[config.mk]
export PLATFORM = asap7
export DESIGN_NAME = branch_sequencer
export DESIGN_NICKNAME = d
export VERILOG_FILES = /design/src/rtl/mips_ctrl_pkg.sv /design/src/rtl/sat_counter.sv /design/src/rtl/branch_sequencer.sv
export SDC_FILE = /design/constraint.sdc
export NUM_CORES = 1
export LEC_CHECK = 0
export ABC_AREA = 0
export BUFFER_PORTS_ARGS = -buffer_cell BUFx2_ASAP7_75t_R
export CAP_MARGIN = 0
export CORE_MARGIN = 1
export CORE_UTILIZATION = 50
export CORNER = TC
export DETAILED_ROUTE_END_ITERATION = 12
export PLACE_DENSITY = 0.78
export SETUP_SLACK_MARGIN = 10.0
export SYNTH_ARGS = -nofsm -noshare
export SYNTH_HDL_FRONTEND = slang
export SYNTH_SLANG_ARGS = --single-unit
[constraint.sdc]
# times in ps, capacitances in fF
create_clock -name clk -period 260 [get_ports clk]
set_input_delay 39 -clock clk [delete_from_list [all_inputs] [get_ports clk]]
set_output_delay 39 -clock clk [all_outputs]
set_load 1 [all_outputs]
[src/rtl/mips_ctrl_pkg.sv]
// rtl/mips_ctrl_pkg.sv - shared control encodings for the branch sequencer
//
// Purpose: state encoding, branch-condition select codes and ALU opcodes
// shared between the main control path and the branch sequencer.
// Ports: none (package).
package mips_ctrl_pkg;

    typedef enum logic [2:0] {
        S_IDLE     = 3'd0,
        S_ALU_REQ  = 3'd1,
        S_ALU_WAIT = 3'd2,
        S_PC_WRITE = 3'd3,
        S_ERR      = 3'd4
    } br_state_t;

    // Branch-condition mux selects
    localparam logic [1:0] BR_EQ  = 2'b00;
    localparam logic [1:0] BR_GT  = 2'b01;
    localparam logic [1:0] BR_LEZ = 2'b10;
    localparam logic [1:0] BR_NE  = 2'b11;

    // ALU operation codes
    localparam logic [2:0] ALU_NOP = 3'b000;
    localparam logic [2:0] ALU_SUB = 3'b010;

endpackage

[src/rtl/sat_counter.sv]
// rtl/sat_counter.sv - width-parameterised saturating incrementer with enable
//
// Purpose: counts enabled cycles and sticks at all-ones.
// Ports:
//   clk   - clock, rising edge
//   reset - synchronous active-high clear
//   en    - increment this cycle
//   count - current count
module sat_counter #(
    parameter int W = 16
) (
    input  logic         clk,
    input  logic         reset,
    input  logic         en,
    output logic [W-1:0] count
);

    always_ff @(posedge clk) begin
        if (reset) begin
            count <= '0;
        end else if (en && (count != {W{1'b1}})) begin
            count <= count + W'(1);
        end
    end

endmodule

[src/rtl/branch_sequencer.sv]
// rtl/branch_sequencer.sv - multi-cycle conditional branch sequencer
//
// Purpose: accepts a branch request, launches an ALU compare, samples the
// branch-condition mux, issues a one-cycle PC-write pulse and keeps
// taken/not-taken statistics.
// Ports:
//   clk, reset                 - clock and synchronous active-high reset
//   flush                      - abort any in-flight branch
//   br_valid/br_ready/br_type  - branch request handshake and condition type
//   alu_start/alu_op/alu_done  - ALU compare launch, opcode and completion
//   branch_ctrl/branch_cond    - condition mux select and its output
//   pc_write_cond              - one-cycle PC write pulse
//   resp_valid/resp_taken/resp_err - completion pulse and outcome
//   taken_cnt/not_taken_cnt    - saturating statistics
module branch_sequencer
    import mips_ctrl_pkg::*;
#(
    parameter logic [2:0] ALU_SUB_OP = ALU_SUB,
    parameter int         CNT_W      = 16,
    parameter int         TIMEOUT    = 15
) (
    input  logic             clk,
    input  logic             reset,
    input  logic             flush,
    input  logic             br_valid,
    output logic             br_ready,
    input  logic [1:0]       br_type,
    output logic             alu_start,
    output logic [2:0]       alu_op,
    input  logic             alu_done,
    output logic [1:0]       branch_ctrl,
    input  logic             branch_cond,
    output logic             pc_write_cond,
    output logic             resp_valid,
    output logic             resp_taken,
    output logic             resp_err,
    output logic [CNT_W-1:0] taken_cnt,
    output logic [CNT_W-1:0] not_taken_cnt
);

    localparam int WAIT_W = $clog2(TIMEOUT + 1);

    br_state_t         state, state_nxt;
    logic [1:0]        type_q;
    logic              taken_q;
    logic [WAIT_W-1:0] wait_cnt;
    logic              wait_hit;
    logic              accept;
    logic              inc_taken, inc_not_taken;

    // wait_cnt counts completed idle ALU_WAIT cycles; the cycle that would
    // bring it to TIMEOUT is the last one we tolerate.
    assign wait_hit = (wait_cnt == WAIT_W'(TIMEOUT - 1));
    assign accept   = (state == S_IDLE) && br_valid && !flush;

    // type_q only changes on accept, so it naturally holds its last value
    // through IDLE and ERR.
    assign branch_ctrl = type_q;

    always_ff @(posedge clk) begin
        if (reset) begin
            state <= S_IDLE;
        end else begin
            state <= state_nxt;
        end
    end

    always_ff @(posedge clk) begin
        if (reset) begin
            type_q   <= 2'b00;
            taken_q  <= 1'b0;
            wait_cnt <= '0;
        end else begin
            if (accept) begin
                type_q <= br_type;
            end
            if (state == S_ALU_REQ) begin
                wait_cnt <= '0;
            end else if ((state == S_ALU_WAIT) && !alu_done) begin
                wait_cnt <= wait_cnt + WAIT_W'(1);
            end
            if ((state == S_ALU_WAIT) && alu_done && !flush) begin
                taken_q <= branch_cond;
            end
        end
    end

    always_comb begin
        state_nxt = state;
        case (state)
            S_IDLE:     if (accept) state_nxt = S_ALU_REQ;
            S_ALU_REQ:  state_nxt = S_ALU_WAIT;
            S_ALU_WAIT: begin
                // alu_done has priority over the timeout
                if (alu_done)      state_nxt = S_PC_WRITE;
                else if (wait_hit) state_nxt = S_ERR;
            end
            S_PC_WRITE: state_nxt = S_IDLE;
            S_ERR:      state_nxt = S_IDLE;
            default:    state_nxt = S_IDLE;
        endcase
        if (flush) begin
            state_nxt = S_IDLE;
        end
    end

    always_comb begin
        br_ready      = 1'b0;
        alu_start     = 1'b0;
        alu_op        = ALU_NOP;
        pc_write_cond = 1'b0;
        resp_valid    = 1'b0;
        resp_taken    = 1'b0;
        resp_err      = 1'b0;
        case (state)
            S_IDLE:     br_ready = !flush;
            S_ALU_REQ: begin
                alu_start = 1'b1;
                alu_op    = ALU_SUB_OP;
            end
            S_ALU_WAIT: alu_op = ALU_SUB_OP;
            S_PC_WRITE: begin
                if (!flush) begin
                    pc_write_cond = taken_q;
                    resp_valid    = 1'b1;
                    resp_taken    = taken_q;
                end
            end
            S_ERR: begin
                if (!flush) begin
                    resp_valid = 1'b1;
                    resp_err   = 1'b1;
                end
            end
            default: ;
        endcase
    end

    assign inc_taken     = (state == S_PC_WRITE) && !flush &&  taken_q;
    assign inc_not_taken = (state == S_PC_WRITE) && !flush && !taken_q;

    sat_counter #(.W(CNT_W)) u_taken_cnt (
        .clk   (clk),
        .reset (reset),
        .en    (inc_taken),
        .count (taken_cnt)
    );

    sat_counter #(.W(CNT_W)) u_not_taken_cnt (
        .clk   (clk),
        .reset (reset),
        .en    (inc_not_taken),
        .count (not_taken_cnt)
    );

endmodule
After elaboration in Yosys (flattened, before gate mapping)
Index checks and enable logic that the tools add are counted.

Register bits: 42. Output and inout bits: 43. Word-level logic and storage cells: 49. Input bits: 8.

Mux-type cells: 12. Equal/unequal tests: 9. Reductions and logical operators: 19. Add/subtract/negate cells: 3.

Operator list (number): $add 16x1->16 const B (2); $ne 16x16->1 const B (2); $logic_and 1x1->1 (10); $mux 3 (3); $pmux 3 s3 (1); $reduce_or 2->1 (4); $mux 1 (7); $eq 3x2->1 const B (2); $add 4x1->4 const B (1); $eq 4x4->1 const B (1); $eq 3x1->1 const B (1); $eq 3x3->1 const B (1); $logic_not 1->1 (3); $logic_not 3->1 (1); $ne 3x3->1 const B (1); $mux 2 (1); $ne 2x2->1 const B (1); $reduce_and 2->1 (1).

Logic depth before layout (Yosys ltp)
Gate-level depths: netlist of run 1.

Depth in word-level cells: 5. Depth in mapped cells: 6. Gate-level depth less buffers: 5.

Cells and area by module
Synthesis of run 1 repeated with hierarchy kept, for this count alone.

Cells, all modules: 258. Area, all modules: 34.044 sq um.

By module, submodules not included: sat_counter (cells an instance 95, instances 2, area each 13.078 sq um); branch_sequencer (cells an instance 68, instances 1, area each 7.888 sq um).

Worst setup path before layout of run 1
OpenSTA, ideal clock, no wires.

Path type: reg2reg. From: reg u_taken_cnt.count[1]. To: reg u_taken_cnt.count[10]. Setup time: 20.2 ps. Data required time: 239.8 ps. Cell stages (with the launch flop): 7. Path buffers: 1. Path slack: -32.6 ps. Clock period less this slack: 292.6 ps. Arrival time: 272.4 ps. Cell sequence: DFFHQNx1 > OR4x1 > OR5x1 > OR3x1 > BUFx6f > OR3x1 > AOI221x1.

Cells in the longest elaborated chain, start to end: 2. Elaborated cells between the ends (all ways): 3. Those cells by class: 1 x add/sub; 1 x eq/ne; 1 x reduce/logical.

RTL lines: start: declaration (RTL line sat_counter.sv:15) `output logic [W-1:0] count`; start signal: assignment (RTL line sat_counter.sv:22) `count <= count + W'(1);`; parallel branches: the longest is 2 deep, another holds $add 16x1->16.

Parallel ways; which one is timed is not known. A chain may end at the register's enable or synchronous reset.

Worst setup path in the final report of run 1
From: reg state[0]. To: out resp_taken.

Cells in the longest elaborated chain, start to end: 2.

RTL lines: start: declaration (RTL line branch_sequencer.sv:43) `br_state_t state, state_nxt;`; start signal: assignment (RTL line branch_sequencer.sv:64) `state <= state_nxt;`; $eq 3x2->1 (RTL line branch_sequencer.sv:115) `case (state)`; $mux 1 (RTL line branch_sequencer.sv:115); end: declaration (RTL line branch_sequencer.sv:35) `output logic resp_taken,`.

No other way between the ends.

==> impl_metrics.ini, run 1 <==
[flow_run]
drv_cap = 0

[critical_path]
worst_setup_path_start_kind = flip-flop
worstSetupPathType = flip-flop to output port
rr_startpoint = u_taken_cnt.count[0]
critical_path.max_fanout = 4
critPathCaptureType = output port
cp.arrival_ps = 251
cp-startpoint = state[0]
worstPathRequired_ps = 221

[timing]
hold_viol = 0
final-setup-viol-count = 14
max_freq_mhz = 3450
worst_pin_slew_ps = 113
skew_ps = 5.53
period_share_pct = 111
whs_ps = 8.06
drv_slew = 0
final.setup.worst_slack_ps = -29.9
slew_headroom_pct = 64.7
rsz0062_at_grt = true
final.min_clock_period_ps = 290

[layout]
num_antenna_cells = 0
finish.utilization_pct = 68.3
drive_above_1_share_pct = 48.3
areaGrowthSynthToFinish_pct = 34.4
finalNonFillerCells = 406
fin_nets = 355
fin_area_um2 = 42.2

[global_route]
grt_overflow = 0
track_usage_pct = 7.43
grt_pass1_vias = 2264
grt_pass1_wl_um = 968
grt_max_degree = 17

[clocking]
cts_tree = built
insertion_delay_ps = 56
cts.sinks = 42
numCtsBuffers = 5
cts-root-buf = BUFx2
htree_num_levels = 2
clk_pin_slew_ps = 41
clockBufferDepth = 2

[placement]
place_congestion = 0.543
place_area_um2 = 39.6
dp_cells = 390
portBuffers = 48
hpwl_um = 461

[yosys]
synth.most_common_cell = INVx1
synth_common_cells = INVx1, DFFHQNx1, AND2x2
synth.area.top_cells = DFFHQNx1, INVx1, XNOR2x2, AND2x2, OA211x2
synth_top_area_share_pct = 39.0
netlist_area_um2 = 31.4
yosysWarnings = 1
postSynth.asyncResetShare_pct = 0
ys_types = 24
avgSynthCellArea_um2 = 0.125
yosysTopAreaCell = DFFHQNx1
synthCells = 251
synth_flop_cell = DFFHQNx1
yosys_register_bits = 42
seq_area_frac_synth_pct = 39.0

[floorplan]
row_count = 29
core_area_um2 = 61.7
die_h_um = 9.92
fp.dieW_um = 9.92
ios = 51
initial_core_util_pct = 50.8
die_area_um2 = 98.4

[detailed_routing]
vias = 2488
wl_per_cell_um = 1.46
firstDrtPassIters = 2
drtIter0Drc = 60
vias_per_cell = 6.13
wirelength_um = 591
ant_nets = 0
drc = 0

[pwr]
vdd_drop_max_mv = 2.91
finalPower_w = 0.000374
leakage_nw = 47.1
p_per_area_mw_per_mm2 = 8860

[hold_path]
hold_class = input pin to flip-flop
hold_start = br_type[1]

[outcome]
run_status = finished with violations
failed_checks = setup timing
==> routing by layer <==
metal / up-vias / routed length [µm] / global-route usage (%)
M1: 1031 / - / -
M2: 1287 / 228 / 16.4
M3: 146 / 274 / 14.3
M4: 24 / 71 / 3.72
M5: 0 / 16 / 1.86
M6: 0 / 0 / 0
M7: - / 0 / 0
==> state kept, by name, indices dropped and copies added (netlist names) <==
register / flops
wait_cnt: 4
branch_ctrl: 2
taken_q: 1
u_not_taken_cnt.count: 16
state: 3
u_taken_cnt.count: 16
==> cell families after synthesis <==
kind of cell           count (synthesis)  share of synthesized area [%]
XOR/XNOR                              13                           6.64
buffers and inverters                 57                           9.29
AO/OA/AOI/OAI                         44                           16.1
AND/OR/NAND/NOR                       94                           28.8
flip-flops                            42                           39.0
other                                  1                          0.139
==> cell type report <==
class,instances,area (µm²)
Tie cell,2,0.0875
Timing Repair Buffer,100,8.25
Tap cell,58,1.69
Fill cell,326,19.6
Multi-Input combinational cell,151,16.6
Inverter,45,1.98
Clock inverter,1,0.0729
Sequential cell,42,12.2
Clock buffer,7,1.24
==> metrics by stage <==
stage / setup slack [ps] / setup TNS [ps]
final: -29.9 / -195
after global routing: -40.1 / -314
after CTS: -32.1 / -176
after detailed placement: -21.0 / -90.3
after global placement: -16.6 / -48.7
after floorplan: -31.4 / -187
==> layout by cell type (no fill, tap or decap), types with 7 or more instances in the layout <==
master,n
BUFx2,47
AND3x1,11
OAI21x1,8
BUFx3,56
AND2x2,15
OA211x2,11
OR4x1,12
AO21x1,9
NOR2x1,8
DFFHQNx1,42
AND4x1,7
INVx1,44
OR3x1,12
XNOR2x2,11
==> worst max-delay path, cell delays in order (launching register included) <==
cell and delay [ps]:
DFFHQNx1 61, BUFx3 26, NOR2x2 11, BUFx3 18
AND4x1 37, BUFx3 24, BUFx3 18
==> final timing paths <==
check	slack [ps]	cells after the start	endpoint
max	-30	6	resp_taken
min	8	2	branch_ctrl[1]
max reg2reg	-19	6	u_taken_cnt.count[9]
min reg2reg	67	2	u_taken_cnt.count[15]
==> report_power, final <==
group          switching, W  leakage [nW]  internal (W)
registers       0.000000432          9.20      0.000190
logic            0.00000952          36.0    0.00000809
clock network     0.0000680          1.85     0.0000973
total             0.0000780          47.1      0.000296
==> what timing repair did <==
item,CTS,global route
resized for setup,16,1
pin swaps,13,19
hold buffers,0,0
setup endpoints to repair,27,29
setup buffers,4,4
Power figures use the tool's default switching activity.
==> run 2: changes to the inputs <==
--- a/config.mk
+++ b/config.mk
@@ -5,14 +5,14 @@
 export SDC_FILE = /design/constraint.sdc
 export NUM_CORES = 1
 export LEC_CHECK = 0
-export ABC_AREA = 0
-export BUFFER_PORTS_ARGS = -buffer_cell BUFx2_ASAP7_75t_R
+export ABC_AREA = 1
+export BUFFER_PORTS_ARGS = -buffer_cell BUFx3_ASAP7_75t_R
 export CAP_MARGIN = 0
 export CORE_MARGIN = 1
-export CORE_UTILIZATION = 50
+export CORE_UTILIZATION = 52
 export CORNER = TC
 export DETAILED_ROUTE_END_ITERATION = 12
-export PLACE_DENSITY = 0.78
+export PLACE_DENSITY = 0.79
 export SETUP_SLACK_MARGIN = 10.0
 export SYNTH_ARGS = -nofsm -noshare
 export SYNTH_HDL_FRONTEND = slang
==> run 2 against run 1 <==
The flow still finishes with violations (setup timing). Global-route usage increased by 0.46 points. Clock skew increased by 0.20 ps. Synthesized area increased by 24%. Cell count increased by 23%. Utilization increased by 3.9 points. Clock power decreased by 12%. Maximum frequency increased by 9.3%. Routed wire length increased by 23%. Sequential cell count unchanged. Die area increased by 15%. Critical path type unchanged. Critical endpoint is now resp_valid.
==> impl_metrics.ini, run 2 <==
[outcome]
run_status = finished with violations
failed_checks = setup timing

[placement]
place_congestion = 0.532
portBuffers = 48
hpwl_um = 549
dp_slack_ps = 4.24

[pwr]
leakage_nw = 57.3
p_per_area_mw_per_mm2 = 7040
clkPwrFrac_pct = 39.8
seqPwrFrac_pct = 52.4
pwr-share-comb_pct = 7.7
vdd_drop_max_mv = 2.42
switching_power_w = 0.0000810
p_sw_share_pct = 22.2
intPower_w = 0.000284

[critical_path]
worst_setup_path_start_kind = flip-flop
cp_num_buf_inv = 3
rrSetupSlack_ps = 6
worst_r2r_path_depth = 9
critical_path.max_fanout = 3
cp_slowest_cell = DFFHQNx1
worstSetupPathType = flip-flop to output port
worstPathRequired_ps = 221
crit_chain = BUFx3 > BUFx6f > AND4x1 > AO21x1 > BUFx3
cp.arrival_ps = 226
path_delay_family = flip-flops
critPathCaptureType = output port
critPathMaxStageDelay_ps = 61
reg2reg_to = u_not_taken_cnt.count[10]
cp_common_cell = BUFx3
rr_startpoint = state[1]

[clocking]
clk_pin_slew_ps = 40
htree_num_levels = 2
cts_tree = built
insertion_delay_ps = 55
cts-root-buf = BUFx2
numCtsBuffers = 5
clockBufferDepth = 2
cts.sinks = 42

[layout]
final_common_cell = BUFx3
finish.utilization_pct = 72.2
top_regs = u_not_taken_cnt.count: 16 flops, u_taken_cnt.count: 16 flops, wait_cnt: 4 flops
mostFrequentLayoutCells = BUFx3, INVx1, DFFHQNx1
drive_above_1_share_pct = 43.7
num_antenna_cells = 0
areaGrowthSynthToFinish_pct = 33.2
fin_nets = 444

[detailed_routing]
drc = 0
vias_per_cell = 5.91
vias = 2949
wl_per_cell_um = 1.45
ant_nets = 0
wirelength_um = 726
drtIter0Drc = 43
firstDrtPassIters = 2

[yosys]
seq_area_frac_synth_pct = 31.4
synth_common_cells = INVx1, NOR2x1, DFFHQNx1
synth.most_common_cell = INVx1
yosysWarnings = 1
synth.area.top_cells = DFFHQNx1, NOR2x1, NAND2x1, AOI21x1, OAI21x1
synthCells = 328
ys_types = 27
netlist_area_um2 = 38.9
postSynth.asyncResetShare_pct = 0
synth_flop_cell = DFFHQNx1
avgSynthCellArea_um2 = 0.119
yosysTopAreaCell = DFFHQNx1
yosys_register_bits = 42
synth_top_area_share_pct = 31.4

[timing]
drv_slew = 0
setup_tns_ps = -12.3
skew_ps = 5.73
slew_headroom_pct = 64.1
rsz0062_at_grt = true
max_freq_mhz = 3770
whs_ps = 5.73
worst_pin_slew_ps = 115
period_share_pct = 102
final.min_clock_period_ps = 265
hold_viol = 0
final-setup-viol-count = 3
final.setup.worst_slack_ps = -5.21

[global_route]
grt_pass1_vias = 2770
grt_overflow = 0
grt_use_m3_pct = 15.7
grt_most_used_layer = M2
grt_max_degree = 20
grt_pass1_wl_um = 1170
use_m2_pct = 17.3
gr-usage-m4_pct = 2.92
track_usage_pct = 7.88

[floorplan]
die_area_um2 = 113
initial_core_util_pct = 54.2
die_h_um = 10.7
row_count = 31
core_area_um2 = 71.9
ios = 51
fp.dieW_um = 10.7

[flow_run]
drv_cap = 0

[hold_path]
hold_class = input pin to flip-flop
min_to = branch_ctrl[1]
hold_start = br_valid
hold_depth = 3
-- run 2: power groups by stage --
stage               combinational [W]  clock (W)  sequential [W]
floorplan                   0.0000169          0        0.000201
global placement            0.0000239          0        0.000201
detailed placement          0.0000239          0        0.000201
CTS                         0.0000264   0.000147        0.000191
global route                0.0000295   0.000152        0.000192
finish                      0.0000283   0.000145        0.000191
-- run 2: timing repair --
item | CTS | global route
gates resized for setup | 11 | 13
pin swaps | 4 | 23
gates cloned | 0 | 1
hold buffers | 3 | 0
setup endpoints to repair | 16 | 34
hold endpoints to repair | 3 | 0
setup buffers | 12 | 8
-- run 2: area by class of cell --
type	count	area (µm²)
Inverter	61	2.89
Fill cell	371	20.0
Timing Repair Buffer	109	9.93
Tap cell	62	1.81
Clock buffer	8	1.12
Tie cell	2	0.0875
Sequential cell	42	12.2
Multi-Input combinational cell	215	23.8
-- run 2: worst min-delay path, stage by stage --
cell	delay (ps)
BUFx3	16
NAND2x2	15
AOI21x1	11
-- run 2: kinds of logic after synthesis --
| logic type | synth area share (%) |
|---|---|
| simple gates | 35.6 |
| compound gates | 19.9 |
| buf+inv | 9.25 |
| flops | 31.4 |
| xor+xnor | 3.74 |
| other cells | 0.112 |
-- run 2: worst max path at each step --
stage	startpoint	endpoint	cells after the start
floorplan	u_not_taken_cnt.count[1]	u_not_taken_cnt.count[9]	8
global placement	u_not_taken_cnt.count[1]	u_not_taken_cnt.count[10]	8
detailed placement	u_not_taken_cnt.count[1]	u_not_taken_cnt.count[10]	8
CTS	state[0]	resp_valid	5
global route	state[0]	resp_valid	5
finish	state[0]	resp_valid	5
-- run 2: per-stage QoR --
step                      total power [W]  instances  cell area (µm²)
final                            0.000365        499             51.9
after global routing             0.000373        499             51.9
after CTS                        0.000365        490             50.4
after detailed placement         0.000224        467             47.6
after global placement           0.000224        467             47.6
after floorplan                  0.000217        329             39.1
-- run 2: routing by layer --
metal,vias to the layer above,routed length (µm)
M1,1227,-
M2,1550,272
M3,141,360
M4,31,66
M5,0,26
M6,0,0
M7,-,0
==> run 3: changes to the inputs <==
--- a/config.mk
+++ b/config.mk
@@ -6,7 +6,8 @@
 export NUM_CORES = 1
 export LEC_CHECK = 0
 export ABC_AREA = 1
-export BUFFER_PORTS_ARGS = -buffer_cell BUFx3_ASAP7_75t_R
+export ABC_CLOCK_PERIOD_IN_PS = 260
+export BUFFER_PORTS_ARGS = -buffer_cell BUFx2_ASAP7_75t_R
 export CAP_MARGIN = 0
 export CORE_MARGIN = 1
 export CORE_UTILIZATION = 52
==> run 3 against run 2 <==
The run still ends with setup timing unresolved. Utilization down 0.77 points. Count of clock-buffer cells in the layout fell by 1. Global-route usage increased by 0.24 points. Critical path type unchanged. Largest power group unchanged.
==> impl_metrics.ini, run 3 (synthesis gave the netlist of run 2 again) <==
[outcome]
run_status = finished with violations
failed_checks = setup timing

[critical_path]
cp_slowest_cell = DFFHQNx1
worst_setup_path_start_kind = flip-flop
worstPathRequired_ps = 221
cp-startpoint = state[0]
reg2reg_to = u_taken_cnt.count[14]
critical_path.max_fanout = 5
critPathCaptureType = output port
cp-endpoint = pc_write_cond
rr_startpoint = state[0]
crit_chain = BUFx3 > NOR2x2 > NAND3x2 > INVx3 > BUFx3
cp.arrival_ps = 221
rrSetupSlack_ps = 4
critPathMaxStageDelay_ps = 71
worstSetupPathType = flip-flop to output port
cp_common_cell = BUFx3
worst_r2r_path_depth = 9

[global_route]
grt_overflow = 0
track_usage_pct = 8.13
grt_pass1_vias = 2795
grt_pass1_wl_um = 1200
grt_max_degree = 21

[detailed_routing]
vias = 2961
firstDrtPassIters = 3
routed-wl-m3_um = 369
routed-wl-m4_um = 65
wl_m2_um = 276
wl_per_cell_um = 1.49
wirelength_um = 739
vias_per_cell = 5.97
ant_nets = 0
drc = 0
drtIter0Drc = 45

[layout]
finalNonFillerCells = 496
drive_above_1_share_pct = 45.2
num_antenna_cells = 0
top_regs = u_not_taken_cnt.count: 16 flops, u_taken_cnt.count: 16 flops, wait_cnt: 4 flops
areaGrowthSynthToFinish_pct = 31.8
final_common_cell = BUFx3
fin_nets = 441
mostFrequentLayoutCells = BUFx3, BUFx2, INVx1

[clocking]
cts.sinks = 42
cts_tree = built
clk_pin_slew_ps = 40
numCtsBuffers = 5
insertion_delay_ps = 56
htree_num_levels = 2
cts-root-buf = BUFx2
clockBufferDepth = 2

[placement]
dp_cells = 463
hpwl_um = 551
portBuffers = 48
place_congestion = 0.543

[flow_run]
drv_cap = 0

[floorplan]
initial_core_util_pct = 54.2
die_h_um = 10.7
fp.dieW_um = 10.7
die_area_um2 = 113
core_area_um2 = 71.9
ios = 51
row_count = 31

[timing]
worst_pin_slew_ps = 114
final-setup-viol-count = 1
max_freq_mhz = 3840
period_share_pct = 100
hold_viol = 0
slew_headroom_pct = 64.5
skew_ps = 6.63
final.setup.worst_slack_ps = -0.116
rsz0062_at_grt = true
whs_ps = 14.4
drv_slew = 0
final.min_clock_period_ps = 260

[hold_path]
hold_class = input pin to flip-flop

[pwr]
leakage_nw = 54.6
vdd_drop_max_mv = 2.14
p_per_area_mw_per_mm2 = 6330
[run 3: cell types whose count changed in the layout (fill, tap and decap cells not counted), moves of 2 or more]
cell,before,now
AND3x2,0,2
AND3x4,3,1
BUFx2,8,50
BUFx3,98,52
BUFx4f,2,0
BUFx6f,7,9
INVx2,9,11
NAND2x1,33,31
NAND2x2,9,11
NAND3x1,5,3
NAND3x2,0,2
NOR2x1,41,39
NOR2x2,14,16
[run 3: through the flow]
step                      utilization [%]  cell area [µm²]  TNS, ps  setup slack [ps]  power, W
after floorplan                         -             39.1    -76.6             -8.47  0.000217
after global placement               64.8             46.6        0              5.43  0.000223
after detailed placement             64.8             46.6        0              3.77  0.000223
after CTS                            69.2             49.7    -13.9             -7.00  0.000325
after global routing                 71.4             51.3    -91.9             -11.8  0.000332
final                                71.4             51.3   -0.116            -0.116  0.000325
[run 3: what timing repair did]
item	4_1_cts	5_1_grt
cloned	1	0
pin swaps	12	19
setup endpoints to repair	19	36
gates resized for setup	20	18
setup buffers	14	7
hold endpoints to repair	3	0
hold buffers	3	0
[run 3: area by class of cell]
class                           count  area [µm²]
Multi-Input combinational cell    215        24.2
Fill cell                         373        20.5
Sequential cell                    42        12.2
Timing Repair Buffer              106        9.33
Inverter                           61        2.89
Tap cell                           62        1.81
Clock buffer                        7       0.642
Clock inverter                      1       0.102
Tie cell                            2      0.0875
[run 3: power by group]
part	leakage (nW)	internal (W)	switching, W
clock network	0.844	0.0000419	0.0000651
registers	9.20	0.000191	0.000000928
logic	44.6	0.0000113	0.0000149
[run 3: routing by layer]
layer  share of wire (%)  GRT usage [%]
M6                     0              0
M4                   8.8           2.74
M5                   3.8           3.00
M7                     0              0
M2                    37           17.3
M3                    50           16.5
[run 3: worst max-delay path: cells and delay by family, from the launching register on]
kind                   cells  cell delay, ps
buffers and inverters      3              60
DFF                        1              71
and+or+nand+nor            2              34
[run 3: worst min-delay path by stage]
stage,start,to,slack (ps),depth (start not counted)
after floorplan,br_type[1],branch_ctrl[1],46,2
after global placement,branch_ctrl[1],branch_ctrl[1],53,1
after detailed placement,branch_ctrl[1],branch_ctrl[1],55,1
after CTS,reset,wait_cnt[1],14,3
after global routing,br_type[0],branch_ctrl[0],11,3
final,br_valid,branch_ctrl[1],14,3
